`config.mk`:
```
export PLATFORM = ihp-sg13g2
export DESIGN_NAME = seq_mul_acc_flat
export DESIGN_NICKNAME = d
export VERILOG_FILES = /design/src/rtl/seq_mul_acc_if.sv /design/src/rtl/seq_mul_acc.sv /design/src/flat_wrapper.sv
export SDC_FILE = /design/constraint.sdc
export NUM_CORES = 1
export LEC_CHECK = 0
export BUFFER_PORTS_ARGS = -buffer_cell sg13g2_buf_2
export CAP_MARGIN = 20
export CORE_UTILIZATION = 30
export CTS_CLUSTER_SIZE = 8
export DETAILED_ROUTE_END_ITERATION = 7
export PLACE_DENSITY_LB_ADDON = 0.08
export REMOVE_ABC_BUFFERS = 1
export SETUP_SLACK_MARGIN = 0.15
export SYNTH_ARGS = -nofsm -noshare
export SYNTH_HDL_FRONTEND = slang
export SYNTH_SLANG_ARGS = --single-unit
```
`constraint.sdc`:
```
create_clock -name clk_i -period 2.35 [get_ports clk_i]
set_input_delay 0.1175 -clock clk_i [delete_from_list [all_inputs] [get_ports clk_i]]
set_output_delay 0.1175 -clock clk_i [all_outputs]
set_load 0.02 [all_outputs]
```
`src/rtl/seq_mul_acc_if.sv`:
```
// Request/response bundle for the sequential multiply-accumulate unit.
//   master: drives start_strb_i, a_i, b_i, acc_i; observes done_strb_o, busy_o, out_o
//   slave : the multiply-accumulate responder
interface seq_mul_acc_if #(
  parameter int unsigned N = 41
) ();
  localparam int unsigned W = 2 * N;

  logic         start_strb_i;
  logic [W-1:0] a_i;
  logic [W-1:0] b_i;
  logic [W-1:0] acc_i;
  logic         done_strb_o;
  logic         busy_o;
  logic [W-1:0] out_o;

  modport master (
    output start_strb_i, a_i, b_i, acc_i,
    input  done_strb_o, busy_o, out_o
  );

  modport slave (
    input  start_strb_i, a_i, b_i, acc_i,
    output done_strb_o, busy_o, out_o
  );
endinterface

```
`src/rtl/seq_mul_acc.sv`:
```
// Sequential shift-add multiply-accumulate: out = acc + a*b (mod 2^(2N)).
// One partial-product step every CLK_DIV clocks, 2N steps, fixed latency.
//   clk_i  : system clock, rising edge
//   rst_i  : synchronous active-high reset
//   bus    : seq_mul_acc_if.slave
//            start_strb_i/a_i/b_i/acc_i in, done_strb_o/busy_o/out_o out
module seq_mul_acc #(
  parameter int unsigned N       = 41,
  parameter int unsigned CLK_DIV = 50
) (
  input  logic          clk_i,
  input  logic          rst_i,
  seq_mul_acc_if.slave  bus
);
  localparam int unsigned W      = 2 * N;
  localparam int unsigned STEP_W = $clog2(W + 1);
  localparam int unsigned DIV_W  = (CLK_DIV > 1) ? $clog2(CLK_DIV) : 1;

  typedef enum logic [1:0] {
    S_IDLE = 2'd0,
    S_RUN  = 2'd1,
    S_DONE = 2'd2
  } state_t;

  state_t              state;
  logic [W-1:0]        mcand;
  logic [W-1:0]        mplier;
  logic [W-1:0]        partial;
  logic [STEP_W-1:0]   step_cnt;
  logic [DIV_W-1:0]    div_cnt;
  logic                done_q;
  logic                busy_q;
  logic [W-1:0]        out_q;

  logic [W-1:0]        step_sum_c;
  logic                step_en_c;
  logic                last_step_c;

  // Partial sum after the current step; unsigned add is exact modulo 2^W.
  assign step_sum_c  = mplier[0] ? W'(partial + mcand) : partial;
  assign step_en_c   = (div_cnt == DIV_W'(CLK_DIV - 1));
  assign last_step_c = (step_cnt == STEP_W'(W - 1));

  // Control FSM and datapath; done/out are set on the edge of the final step.
  always_ff @(posedge clk_i) begin
    if (rst_i) begin
      state    <= S_IDLE;
      mcand    <= '0;
      mplier   <= '0;
      partial  <= '0;
      step_cnt <= '0;
      div_cnt  <= '0;
      done_q   <= 1'b0;
      busy_q   <= 1'b0;
      out_q    <= '0;
    end else begin
      case (state)
        S_IDLE: begin
          done_q <= 1'b0;
          if (bus.start_strb_i) begin
            mcand    <= bus.a_i;
            mplier   <= bus.b_i;
            partial  <= bus.acc_i;
            step_cnt <= '0;
            div_cnt  <= '0;
            busy_q   <= 1'b1;
            state    <= S_RUN;
          end
        end

        S_RUN: begin
          if (step_en_c) begin
            div_cnt  <= '0;
            partial  <= step_sum_c;
            mcand    <= mcand << 1;
            mplier   <= mplier >> 1;
            step_cnt <= STEP_W'(step_cnt + STEP_W'(1));
            if (last_step_c) begin
              out_q  <= step_sum_c;
              done_q <= 1'b1;
              busy_q <= 1'b0;
              state  <= S_DONE;
            end
          end else begin
            div_cnt <= DIV_W'(div_cnt + DIV_W'(1));
          end
        end

        // Single-cycle completion; a start seen here is dropped.
        S_DONE: begin
          done_q <= 1'b0;
          state  <= S_IDLE;
        end

        default: begin
          done_q <= 1'b0;
          busy_q <= 1'b0;
          state  <= S_IDLE;
        end
      endcase
    end
  end

  assign bus.done_strb_o = done_q;
  assign bus.busy_o      = busy_q;
  assign bus.out_o       = out_q;
endmodule

```
`src/flat_wrapper.sv`:
```
// flat-port wrapper written by rule: the top's interface ports become plain ports
module seq_mul_acc_flat 
#(
  parameter int unsigned N       = 41,
  parameter int unsigned CLK_DIV = 50
)
  (clk_i, rst_i, bus_start_strb_i, bus_a_i, bus_b_i, bus_acc_i, bus_done_strb_o, bus_busy_o, bus_out_o);
  seq_mul_acc_if #(.N(N)) bus_i ();
  input  logic clk_i;
  input  logic rst_i;
  input wire logic [$bits(bus_i.start_strb_i)-1:0] bus_start_strb_i;
  input wire logic [$bits(bus_i.a_i)-1:0] bus_a_i;
  input wire logic [$bits(bus_i.b_i)-1:0] bus_b_i;
  input wire logic [$bits(bus_i.acc_i)-1:0] bus_acc_i;
  output wire logic [$bits(bus_i.done_strb_o)-1:0] bus_done_strb_o;
  output wire logic [$bits(bus_i.busy_o)-1:0] bus_busy_o;
  output wire logic [$bits(bus_i.out_o)-1:0] bus_out_o;
  assign bus_i.start_strb_i = bus_start_strb_i;
  assign bus_i.a_i = bus_a_i;
  assign bus_i.b_i = bus_b_i;
  assign bus_i.acc_i = bus_acc_i;
  assign bus_done_strb_o = bus_i.done_strb_o;
  assign bus_busy_o = bus_i.busy_o;
  assign bus_out_o = bus_i.out_o;
  seq_mul_acc #(.N(N), .CLK_DIV(CLK_DIV)) u_core (.clk_i(clk_i), .rst_i(rst_i), .bus(bus_i));
endmodule
```
==> flow_summary.json, run 1 <==
{
  "synthSimpleGateAreaFrac": 0.226,
  "violations": "negative setup slack",
  "synth-compound-area-share": 0.200,
  "finalCriticalPeriod_ns": 2.52,
  "crit_type": "flip-flop to flip-flop",
  "grt_usage": 0.0951,
  "synth_xor_area_frac": 0.0777,
  "cts_tree": "done",
  "cp-end-kind": "flip-flop",
  "grt_pass1_wl_mm": 187,
  "die_y_um": 412,
  "htreeDepth": 3,
  "synthMuxAreaShare": 0.0102,
  "cp-start-kind": "flip-flop",
  "max_stage_delay_ns": 0.30,
  "fin_setup_tns_ns": -6.85,
  "firstDrtPassIters": 5,
  "synthCells": 3026,
  "die_w_um": 412,
  "clock_skew_ns": 0.0161,
  "hold_violations": 0,
  "dpl.hpwl_mm": 103,
  "setup_viol": 89,
  "ys_ff_latch": 345,
  "clockBufferDepth": 3,
  "clkSinkCount": 345,
  "worstMarginPinSlew_ns": 0.534,
  "start_util": 0.302,
  "path_max_fanout": 5,
  "worstReg2RegEnd": "u_core.partial[71]",
  "std_cell_rows": 99,
  "clk_pin_slew_ns": 0.03,
  "dr.first_iter.drc_count": 1281,
  "fmax_mhz": 396,
  "die-area_sq_mm": 0.170,
  "drc_errors": 0,
  "final_util": 0.405,
  "yosysSeqAreaShare": 0.397,
  "wl_per_cell_um": 29.6,
  "vdd_drop_max_mv": 10.6,
  "r2r_slack_ns": -0.17,
  "hold_end": "u_core.partial[45]",
  "gp_congestion": 0.530,
  "critPathSlowestCell": "or4_1",
  "dp_slack_ns": -0.273,
  "cpMostUsedCell": "o21ai_1",
  "core_sq_mm": 0.141,
  "grt_start_max_net_pins": 9,
  "antenna_found_initial": 1,
  "r2r_cells": 19,
  "drive_gt1_frac": 0.175,
  "yosysMostFrequentCell": "dfrbpq_1",
  "p_leak_nw": 5510,
  "powerDensity_mw_per_mm2": 277,
  "hp-start": "bus_acc_i[45]",
  "crit_arrival_ns": 2.71,
  "wirelength_mm": 128,
  "hold_depth": 3,
  "ys_types": 38,
  "synth_comb_area_leader": "simple AND/OR/NAND/NOR gates",
  "taps": 0,
  "yosys-top-cells-area": "dfrbpq_1 (40%), a21oi_1 (6.6%), a22oi_1 (6.2%)",
  "cts_root_buffer": "buf_16",
  "ioPinCount": 333,
  "grt_pass1_vias": 25300,
  "dr_total_vias": 24500,
  "rsz0062_at_grt": "yes",
  "hp-class": "input port to flip-flop",
  "worstPathCellList": "a22oi_1 -> o21ai_1 -> buf_2 -> nand4_1 -> nand2_2 -> a221oi_1 -> buf_2 -> or4_1 -> buf_1 -> a21oi_2 -> o21ai_1 -> buf_4 -> buf_1 -> o21ai_1 -> nor2_1 -> nand3b_1 -> a21o_1 -> a221oi_1 -> inv_1",
  "worstPathRequired_ns": 2.54,
  "vias_per_cell": 5.67,
  "synth_area_per_cell_sq_um": 14.1,
  "worst_slack_ns": -0.173,
  "relSlewSlack": 0.787,
  "cts_buffers": 53,
  "yosysTopAreaCell": "dfrbpq_1",
  "syn_area_sq_mm": 0.0426,
  "finalCritPeriodShare": 1.07,
  "drv_fanout": 0,
  "crit_start": "u_core.mcand[0]",
  "ant_nets": 0,
  "cap_violations": 0,
  "synthTopCellsByCount": "dfrbpq_1 (345), nand2_1 (333), a21oi_1 (311)",
  "yosys_warnings": 1,
  "synth-main-ff-cell": "dfrbpq_1",
  "port_buffers": 332,
  "num_antenna_cells": 0,
  "synth_top_cell_area_share": 0.397,
  "fin_nets": 4561,
  "syn2layout_area_growth_pct": 33.8,
  "status": "finished with violations",
  "clock_latency_ns": 0.30,
  "grt_overflow": 0,
  "r2r-start": "u_core.mcand[0]",
  "drv_slew": 0
}
[worst max-delay path by stage]
stage / end / slack [ns] / depth (start not counted)
finish: u_core.partial[71] / -0.17 / 19
global route: u_core.partial[53] / -0.35 / 20
CTS: u_core.bus.out_o[73] / -0.21 / 16
detailed placement: u_core.bus.out_o[68] / -0.27 / 18
global placement: u_core.bus.out_o[68] / -0.19 / 18
floorplan: u_core.partial[52] / -5.06 / 5
[per-layer routing]
layer / wire length [um] / vias to the layer above / share of wire / track usage
Metal1: - / 12900 / - / -
Metal4: 2300 / 4 / 0.018 / 0.000221
Metal5: 10 / - / 0.000078 / 0
Metal3: 60900 / 375 / 0.48 / 0.166
Metal2: 64700 / 11200 / 0.51 / 0.218
[critical path: cells and delay by family, from the launching register on]
kind / cells / cell delay [ns]
buffers and inverters: 6 / 0.59
DFF: 1 / 0.18
AOI/OAI and AO/OA: 8 / 0.92
and+or+nand+nor: 5 / 0.73
[layout by cell type (no fill, tap or decap), types with 8 or more instances in the layout]
cell,netlist,routed
buf_1,261,615
o21ai_1,210,210
and3_1,12,8
nand2b_1,31,31
buf_4,26,24
or2_1,55,55
nand2_2,8,28
nor2_2,6,39
dfrbpq_1,345,312
nand2_1,333,313
nand3_1,63,63
xnor2_1,134,134
tiehi,1,345
dfrbpq_2,0,33
mux2_1,24,24
and4_1,12,11
a21o_1,32,30
nor3_2,6,31
nor2b_1,20,15
a22oi_1,244,244
inv_1,74,74
buf_8,22,23
or4_1,10,10
a221oi_1,44,44
or3_1,21,21
nor4_1,15,12
buf_2,64,445
a21oi_1,311,268
and2_1,99,98
a21oi_2,5,48
buf_16,0,59
nor4_2,5,8
nand3b_1,19,19
nor3_1,92,67
dlygate4sd3_1,0,152
nand4_1,23,23
xor2_1,94,94
nor2_1,301,268
[power breakdown]
group,switching (W),internal [W]
clock,0.00202,0.00359
sequential,0.000167,0.00827
combinational,0.000966,0.000788
[sequential cells by signal, summed over array words and instances, names as in the netlist]
signal,flops
u_core.bus.out_o,82
u_core.state,2
u_core.mplier,82
u_core.bus.done_strb_o,1
u_core.div_cnt,6
u_core.step_cnt,7
u_core.partial,82
u_core.bus.busy_o,1
u_core.mcand,82
[final cells by class]
class | instances | area, sq um
clock buffers | 58 | 2630
clock inverters | 1 | 5.44
multi-input cells | 2232 | 22600
fillers | 9106 | 83800
flip-flops and latches | 345 | 17000
tie cells | 345 | 2500
inverters | 75 | 412
repair buffers | 1260 | 11900
[metrics by stage]
step | hold slack [ns] | std cells | area [sq um] | power [W]
finish | 0.0482 | 4316 | 57000 | 0.0158
global route | 0.00141 | 4316 | 57000 | 0.0163
CTS | 0.000600 | 4241 | 55800 | 0.0158
detailed placement | 0.289 | 3975 | 49800 | 0.0100
global placement | 0.282 | 3975 | 49800 | 0.0100
floorplan | 0.170 | 2997 | 41700 | 0.00934
[logic make-up (layout without fill, tap and decap cells)]
| group | Yosys count | after routing |
|---|---|---|
| AND/OR/NAND/NOR | 1132 | 1132 |
| AO/OA/AOI/OAI | 848 | 848 |
| buffers and inverters | 448 | 1394 |
| flip-flops | 345 | 345 |
| XOR/XNOR | 228 | 228 |
| multiplexers | 24 | 24 |
| other | 1 | 345 |
[repair_timing]
item	CTS	global route
gates resized for setup	105	136
endpoints found under the hold margin	152	0
pin swaps	103	154
endpoints found under the setup margin	99	139
setup buffers	55	75
hold buffers	152	0
Note: power is estimated with default switching activity, not from simulation.
==> inputs of run 2 (changes only) <==
--- a/config.mk
+++ b/config.mk
@@ -11,7 +11,6 @@
 export CTS_CLUSTER_SIZE = 8
 export DETAILED_ROUTE_END_ITERATION = 7
 export PLACE_DENSITY_LB_ADDON = 0.08
-export REMOVE_ABC_BUFFERS = 1
 export SETUP_SLACK_MARGIN = 0.15
 export SYNTH_ARGS = -nofsm -noshare
 export SYNTH_HDL_FRONTEND = slang
==> run 2 against run 1 <==
  * The flow still finishes with violations (negative setup slack)
  * Sequential share of layout area is 0.25 points higher
  * Die area is the same
  * Via count is 0.21% lower
  * Utilization shrank 0.36 points
  * Critical endpoint is now u_core.bus.out_o[66]
  * Largest power group unchanged
==> flow_summary.json, run 2 (same netlist as run 1, synthesis figures left out) <==
{
  "worstMarginPinSlew_ns": 0.497,
  "syn2layout_area_growth_pct": 32.6,
  "antenna_found_initial": 1,
  "hold_depth": 3,
  "num_antenna_cells": 0,
  "rsz0062_at_grt": "yes",
  "clock_skew_ns": 0.0132,
  "worstReg2RegEnd": "u_core.bus.out_o[66]",
  "crit_type": "flip-flop to flip-flop",
  "cp-start-kind": "flip-flop",
  "grt_pass1_vias": 25500,
  "dr.first_iter.drc_count": 1131,
  "fin_nets": 4508,
  "p_leak_nw": 5530,
  "ioPinCount": 333,
  "setup_viol": 27,
  "path_max_fanout": 3,
  "hp-class": "input port to flip-flop",
  "ant_nets": 0,
  "vdd_drop_max_mv": 10.8,
  "dpl.cell_count": 3927,
  "die_y_um": 412,
  "clock_latency_ns": 0.30,
  "cts_tree": "done",
  "r2r-start": "u_core.partial[1]",
  "grt_overflow": 0,
  "drive_gt1_frac": 0.163,
  "hp-start": "bus_acc_i[79]",
  "drc_errors": 0,
  "n_fill_cell": 9124,
  "clkSinkCount": 345,
  "dpl.hpwl_mm": 103,
  "cp-end-kind": "flip-flop",
  "layout_commonest_cell": "buf_1",
  "core_sq_mm": 0.141,
  "relSlewSlack": 0.802,
  "hold_violations": 0,
  "r2r_cells": 17,
  "p_seq_frac": 0.537,
  "wirelength_mm": 128,
  "fmax_mhz": 412,
  "power.switching_w": 0.00312,
  "taps": 0,
  "port_buffers": 332,
  "total_power_w": 0.0157,
  "finalCriticalPeriod_ns": 2.43,
  "finalCritPeriodShare": 1.03,
  "start_util": 0.302,
  "drv_slew": 0,
  "cts_root_buffer": "buf_16",
  "grt_pass1_wl_mm": 189,
  "clk_pin_slew_ns": 0.03,
  "die_w_um": 412,
  "die-area_sq_mm": 0.170,
  "worstPathRequired_ns": 2.52,
  "vias_per_cell": 5.73,
  "grt_usage": 0.0956,
  "status": "finished with violations",
  "gp_congestion": 0.538,
  "powerDensity_mw_per_mm2": 279,
  "cap_violations": 0,
  "clockBufferDepth": 3,
  "r2r_slack_ns": -0.08,
  "wl_per_cell_um": 30.1,
  "internal_power_w": 0.0126,
  "violations": "negative setup slack",
  "cts_buffers": 53,
  "power_frac_comb": 0.108,
  "fin_setup_tns_ns": -0.653,
  "grt_start_max_net_pins": 9,
  "final_cell_mix": "buf_1 (585), buf_2 (417), tiehi (345)",
  "firstDrtPassIters": 5,
  "drv_fanout": 0,
  "switching_share": 0.198,
  "worst_slack_ns": -0.0776,
  "dr_total_vias": 24400,
  "hold_end": "u_core.partial[79]",
  "std_cell_rows": 99,
  "clkPwrFrac": 0.356,
  "crit_arrival_ns": 2.59,
  "instances_no_fill": 4263,
  "htreeDepth": 3
}
## run 2: changes by cell type in the layout (fill, tap and decap cells not counted), sizes merged
cell	delta
buf	-68
dlygate4sd3	+15
## run 2: power by group through the flow
stage | logic (W) | clock network, W | registers, W
after floorplan | 0.00105 | 0 | 0.00836
after global placement | 0.00146 | 0 | 0.00851
after detailed placement | 0.00146 | 0 | 0.00851
after CTS | 0.00168 | 0.00569 | 0.00845
after global routing | 0.00189 | 0.00592 | 0.00848
final | 0.00170 | 0.00560 | 0.00845
## run 2: stage by stage
stage                     hold slack (ns)  utilization  cell area [sq um]  setup slack, ns
after detailed placement            0.285        0.350              49300           -0.243
after global placement              0.282        0.350              49300           -0.170
after floorplan                     0.211            -              45100            0.210
after CTS                        0.000396        0.396              55800          -0.0584
final                              0.0604        0.401              56500          -0.0776
after global routing              0.00813        0.401              56500           -0.286
## run 2: final cells by class
class | count | area, sq um | share of cell area
multi-input cells | 2232 | 22500 | 0.399
flip-flops and latches | 345 | 17000 | 0.300
repair buffers | 1207 | 11500 | 0.203
clock buffers | 58 | 2630 | 0.0466
tie cells | 345 | 2500 | 0.0443
inverters | 75 | 410 | 0.00726
clock inverters | 1 | 5.44 | 0.0000963
## run 2: how the worst max path moves through the flow
| stage | startpoint | depth (start not counted) | to | slack [ns] |
|---|---|---|---|---|
| after floorplan | u_core.partial[13] | 17 | u_core.bus.out_o[65] | 0.21 |
| after global placement | u_core.mcand[1] | 16 | u_core.bus.out_o[66] | -0.17 |
| after detailed placement | u_core.mcand[1] | 16 | u_core.bus.out_o[66] | -0.24 |
| after CTS | u_core.partial[1] | 17 | u_core.bus.out_o[66] | -0.06 |
| after global routing | u_core.partial[1] | 17 | u_core.bus.out_o[66] | -0.29 |
| final | u_core.partial[1] | 17 | u_core.bus.out_o[66] | -0.08 |
## run 2: per-layer routing
| metal | wire, um | share of wire | global-route usage | vias up |
|---|---|---|---|---|
| Metal2 | 64700 | 0.50 | 0.222 | 11300 |
| Metal3 | 60500 | 0.47 | 0.164 | 417 |
| Metal1 | - | - | - | 12800 |
| Metal4 | 2900 | 0.023 | 0.00140 | 6 |
| Metal5 | 109 | 0.00085 | 0 | - |
## run 2: critical path: stages, from the launching register on
cell	delay, ns
dfrbpq_2	0.19
a22oi_1	0.15
or3_1	0.14
a21oi_2	0.08
a221oi_1	0.16
buf_2	0.14
a21oi_2	0.07
or4_1	0.21
nand4_1	0.08
buf_4	0.11
nand2_2	0.06
a221oi_1	0.22
buf_2	0.15
o21ai_1	0.08
xnor2_1	0.17
nand2_2	0.10
xnor2_1	0.12
a21oi_1	0.08
## run 2: repair_timing
item                                   CTS  global route
hold buffers                           167             0
endpoints found under the hold margin  166             0
gates resized for setup                124            79
setup endpoints to repair              111           132
setup buffers                           72            38
pin swaps                              155           104
==> inputs of run 3 (changes only) <==
--- a/config.mk
+++ b/config.mk
@@ -7,6 +7,8 @@
 export LEC_CHECK = 0
 export BUFFER_PORTS_ARGS = -buffer_cell sg13g2_buf_2
 export CAP_MARGIN = 20
+export CELL_PAD_IN_SITES_DETAIL_PLACEMENT = 0
+export CELL_PAD_IN_SITES_GLOBAL_PLACEMENT = 1
 export CORE_UTILIZATION = 30
 export CTS_CLUSTER_SIZE = 8
 export DETAILED_ROUTE_END_ITERATION = 7
==> run 3 against run 2 <==
  * Cell count grew 0.28%
  * Setup slack lost 0.026 ns
  * The run still ends with negative setup slack unresolved
  * Total power is essentially flat
  * Design area shrank 0.18%
  * Sequential share of layout area is essentially flat
  * Worst hold slack is essentially flat
  * Flip-flop and latch count is the same
  * Die area is the same
  * Register-to-register slack lost 0.03 ns
  * Wire length grew 0.57%
==> flow_summary.json, run 3 (same netlist as run 1, synthesis figures left out) <==
{
  "port_buffers": 332,
  "crit_type": "flip-flop to flip-flop",
  "die-area_sq_mm": 0.170,
  "ioPinCount": 333,
  "firstDrtPassIters": 5,
  "powerDensity_mw_per_mm2": 279,
  "vdd_drop_max_mv": 20.7,
  "fin_hold_ws_ns": 0.0607,
  "gp_congestion": 0.552,
  "wl_per_cell_um": 30.2,
  "setup_viol": 62,
  "rsz0062_at_grt": "yes",
  "syn2layout_area_growth_pct": 32.4,
  "die_y_um": 412,
  "cp-end-kind": "flip-flop",
  "cap_violations": 0,
  "drc_errors": 0,
  "fin_area_sq_mm": 0.0564,
  "grt_pass1_wl_mm": 189,
  "worstPathCellList": "buf_8 -> a22oi_1 -> o21ai_1 -> a221oi_1 -> or2_1 -> o21ai_1 -> buf_1 -> buf_1 -> buf_1 -> buf_1 -> buf_1 -> buf_1 -> buf_1 -> buf_1 -> buf_1 -> buf_2 -> nor2_2 -> o21ai_1 -> xor2_1 -> nand2_1 -> xor2_1 -> o21ai_1 -> and2_1",
  "cts_root_buffer": "buf_16",
  "finalCriticalPeriod_ns": 2.45,
  "layout_commonest_cell": "buf_1",
  "final_cell_mix": "buf_1 (593), buf_2 (439), tiehi (345)",
  "fin_setup_tns_ns": -2.62,
  "crit_buf_inv": 11,
  "worstMarginPinSlew_ns": 0.550,
  "ant_nets": 0,
  "std_cell_rows": 99,
  "worst_slack_ns": -0.104,
  "finalCritPeriodShare": 1.04,
  "critPathSlowestCell": "dfrbpq_2",
  "r2r_slack_ns": -0.10,
  "placed_cell_area_sq_mm": 0.0495,
  "drv_fanout": 0,
  "crit_arrival_ns": 2.63,
  "worstReg2RegEnd": "u_core.bus.out_o[38]",
  "clock_skew_ns": 0.0140,
  "path_max_fanout": 3,
  "die_w_um": 412,
  "worstPathRequired_ns": 2.52,
  "relSlewSlack": 0.781,
  "hp-class": "input port to flip-flop",
  "cp_top_family": "buffers and inverters",
  "hold_violations": 0,
  "drive_gt1_frac": 0.165,
  "violations": "negative setup slack",
  "r2r-start": "u_core.mcand[22]",
  "cts_tree": "done",
  "start_util": 0.302,
  "taps": 0,
  "r2r_cells": 23,
  "status": "finished with violations",
  "clock_latency_ns": 0.30,
  "crit_start": "u_core.mcand[22]",
  "grt_usage": 0.0961,
  "grt_overflow": 0,
  "max_stage_delay_ns": 0.20,
  "htreeDepth": 3,
  "vias_per_cell": 5.70,
  "fin_nets": 4520,
  "cp-start-kind": "flip-flop",
  "fmax_mhz": 408,
  "drv_slew": 0,
  "cp-endpoint": "u_core.bus.out_o[38]",
  "dp_slack_ns": -0.219,
  "clockBufferDepth": 3,
  "num_antenna_cells": 0,
  "dpl.hpwl_mm": 105,
  "cts_buffers": 53,
  "clk_pin_slew_ns": 0.03,
  "cpMostUsedCell": "buf_1",
  "n_fill_cell": 9153,
  "cp_num_cells": 23,
  "dr_total_vias": 24400,
  "core_sq_mm": 0.141,
  "antenna_found_initial": 2,
  "grt_pass1_vias": 25400,
  "grt_start_max_net_pins": 9,
  "clkSinkCount": 345,
  "p_leak_nw": 5530,
  "dr.first_iter.drc_count": 1052,
  "hold_depth": 3,
  "wirelength_mm": 129
}
==> run 3: cell count changes in the layout (fill, tap and decap cells not counted), moves of 3 or more <==
cell	previous run	this run
a21oi_1	274	277
a21oi_2	42	39
buf_1	585	593
buf_2	417	439
buf_8	19	13
dlygate4sd3_1	167	157
==> run 3: worst min path at each step <==
stage	from	to	slack [ns]
after detailed placement	u_core.mplier[50]	u_core.mplier[50]	0.29
after global placement	u_core.mplier[78]	u_core.mplier[78]	0.28
after CTS	bus_acc_i[37]	u_core.partial[37]	0.0009
final	bus_acc_i[78]	u_core.partial[78]	0.06
after global routing	bus_b_i[58]	u_core.mplier[58]	0.006
after floorplan	bus_acc_i[14]	u_core.partial[14]	0.21
==> run 3: worst reg2reg max path: cells and delay by family, from the launching register on <==
kind                   cells  stage delay [ns]
AO/OA/AOI/OAI              6             0.72
XOR/XNOR                   2             0.27
buffers and inverters     11             0.77
flip-flops                 1             0.20
AND/OR/NAND/NOR            4             0.37
==> run 3: metrics by stage <==
stage,instances,utilization,total power (W)
4_1_cts,4241,0.396,0.0158
3_5_place_dp,3948,0.351,0.00999
3_3_place_gp,3948,0.351,0.00998
2_1_floorplan,3370,-,0.00941
6_report,4275,0.400,0.0157
5_1_grt,4275,0.400,0.0163
==> run 3: area by class of cell <==
class | instances | area, sq um | share of cell area
timing repair buffer | 1219 | 11400 | 0.202
inverter | 75 | 410 | 0.00727
multi-input combinational | 2232 | 22500 | 0.399
tie | 345 | 2500 | 0.0444
clock buffer | 58 | 2630 | 0.0466
sequential | 345 | 16900 | 0.300
clock inverter | 1 | 5.44 | 0.0000965
==> run 3: timing repair <==
| action | in CTS | in global routing |
|---|---|---|
| setup buffers | 78 | 33 |
| resized for setup | 108 | 89 |
| endpoints found under the hold margin | 156 | 1 |
| pin swaps | 137 | 130 |
| hold buffers | 156 | 1 |
| endpoints found under the setup margin | 107 | 156 |
==> run 3: power breakdown <==
group / total [W] / switching [W] / internal [W]
sequential: 0.00844 / 0.000170 / 0.00827
combinational: 0.00172 / 0.000952 / 0.000765
clock: 0.00559 / 0.00200 / 0.00359
total: 0.0157 / 0.00312 / 0.0126
==> run 3: per-layer routing <==
metal   wire length (um)  GRT usage  vias up
Metal5                72          0        -
Metal4              2400  0.0000984        6
Metal1                 -          -    12800
Metal2             65500      0.223    11200
Metal3             61000      0.166      405
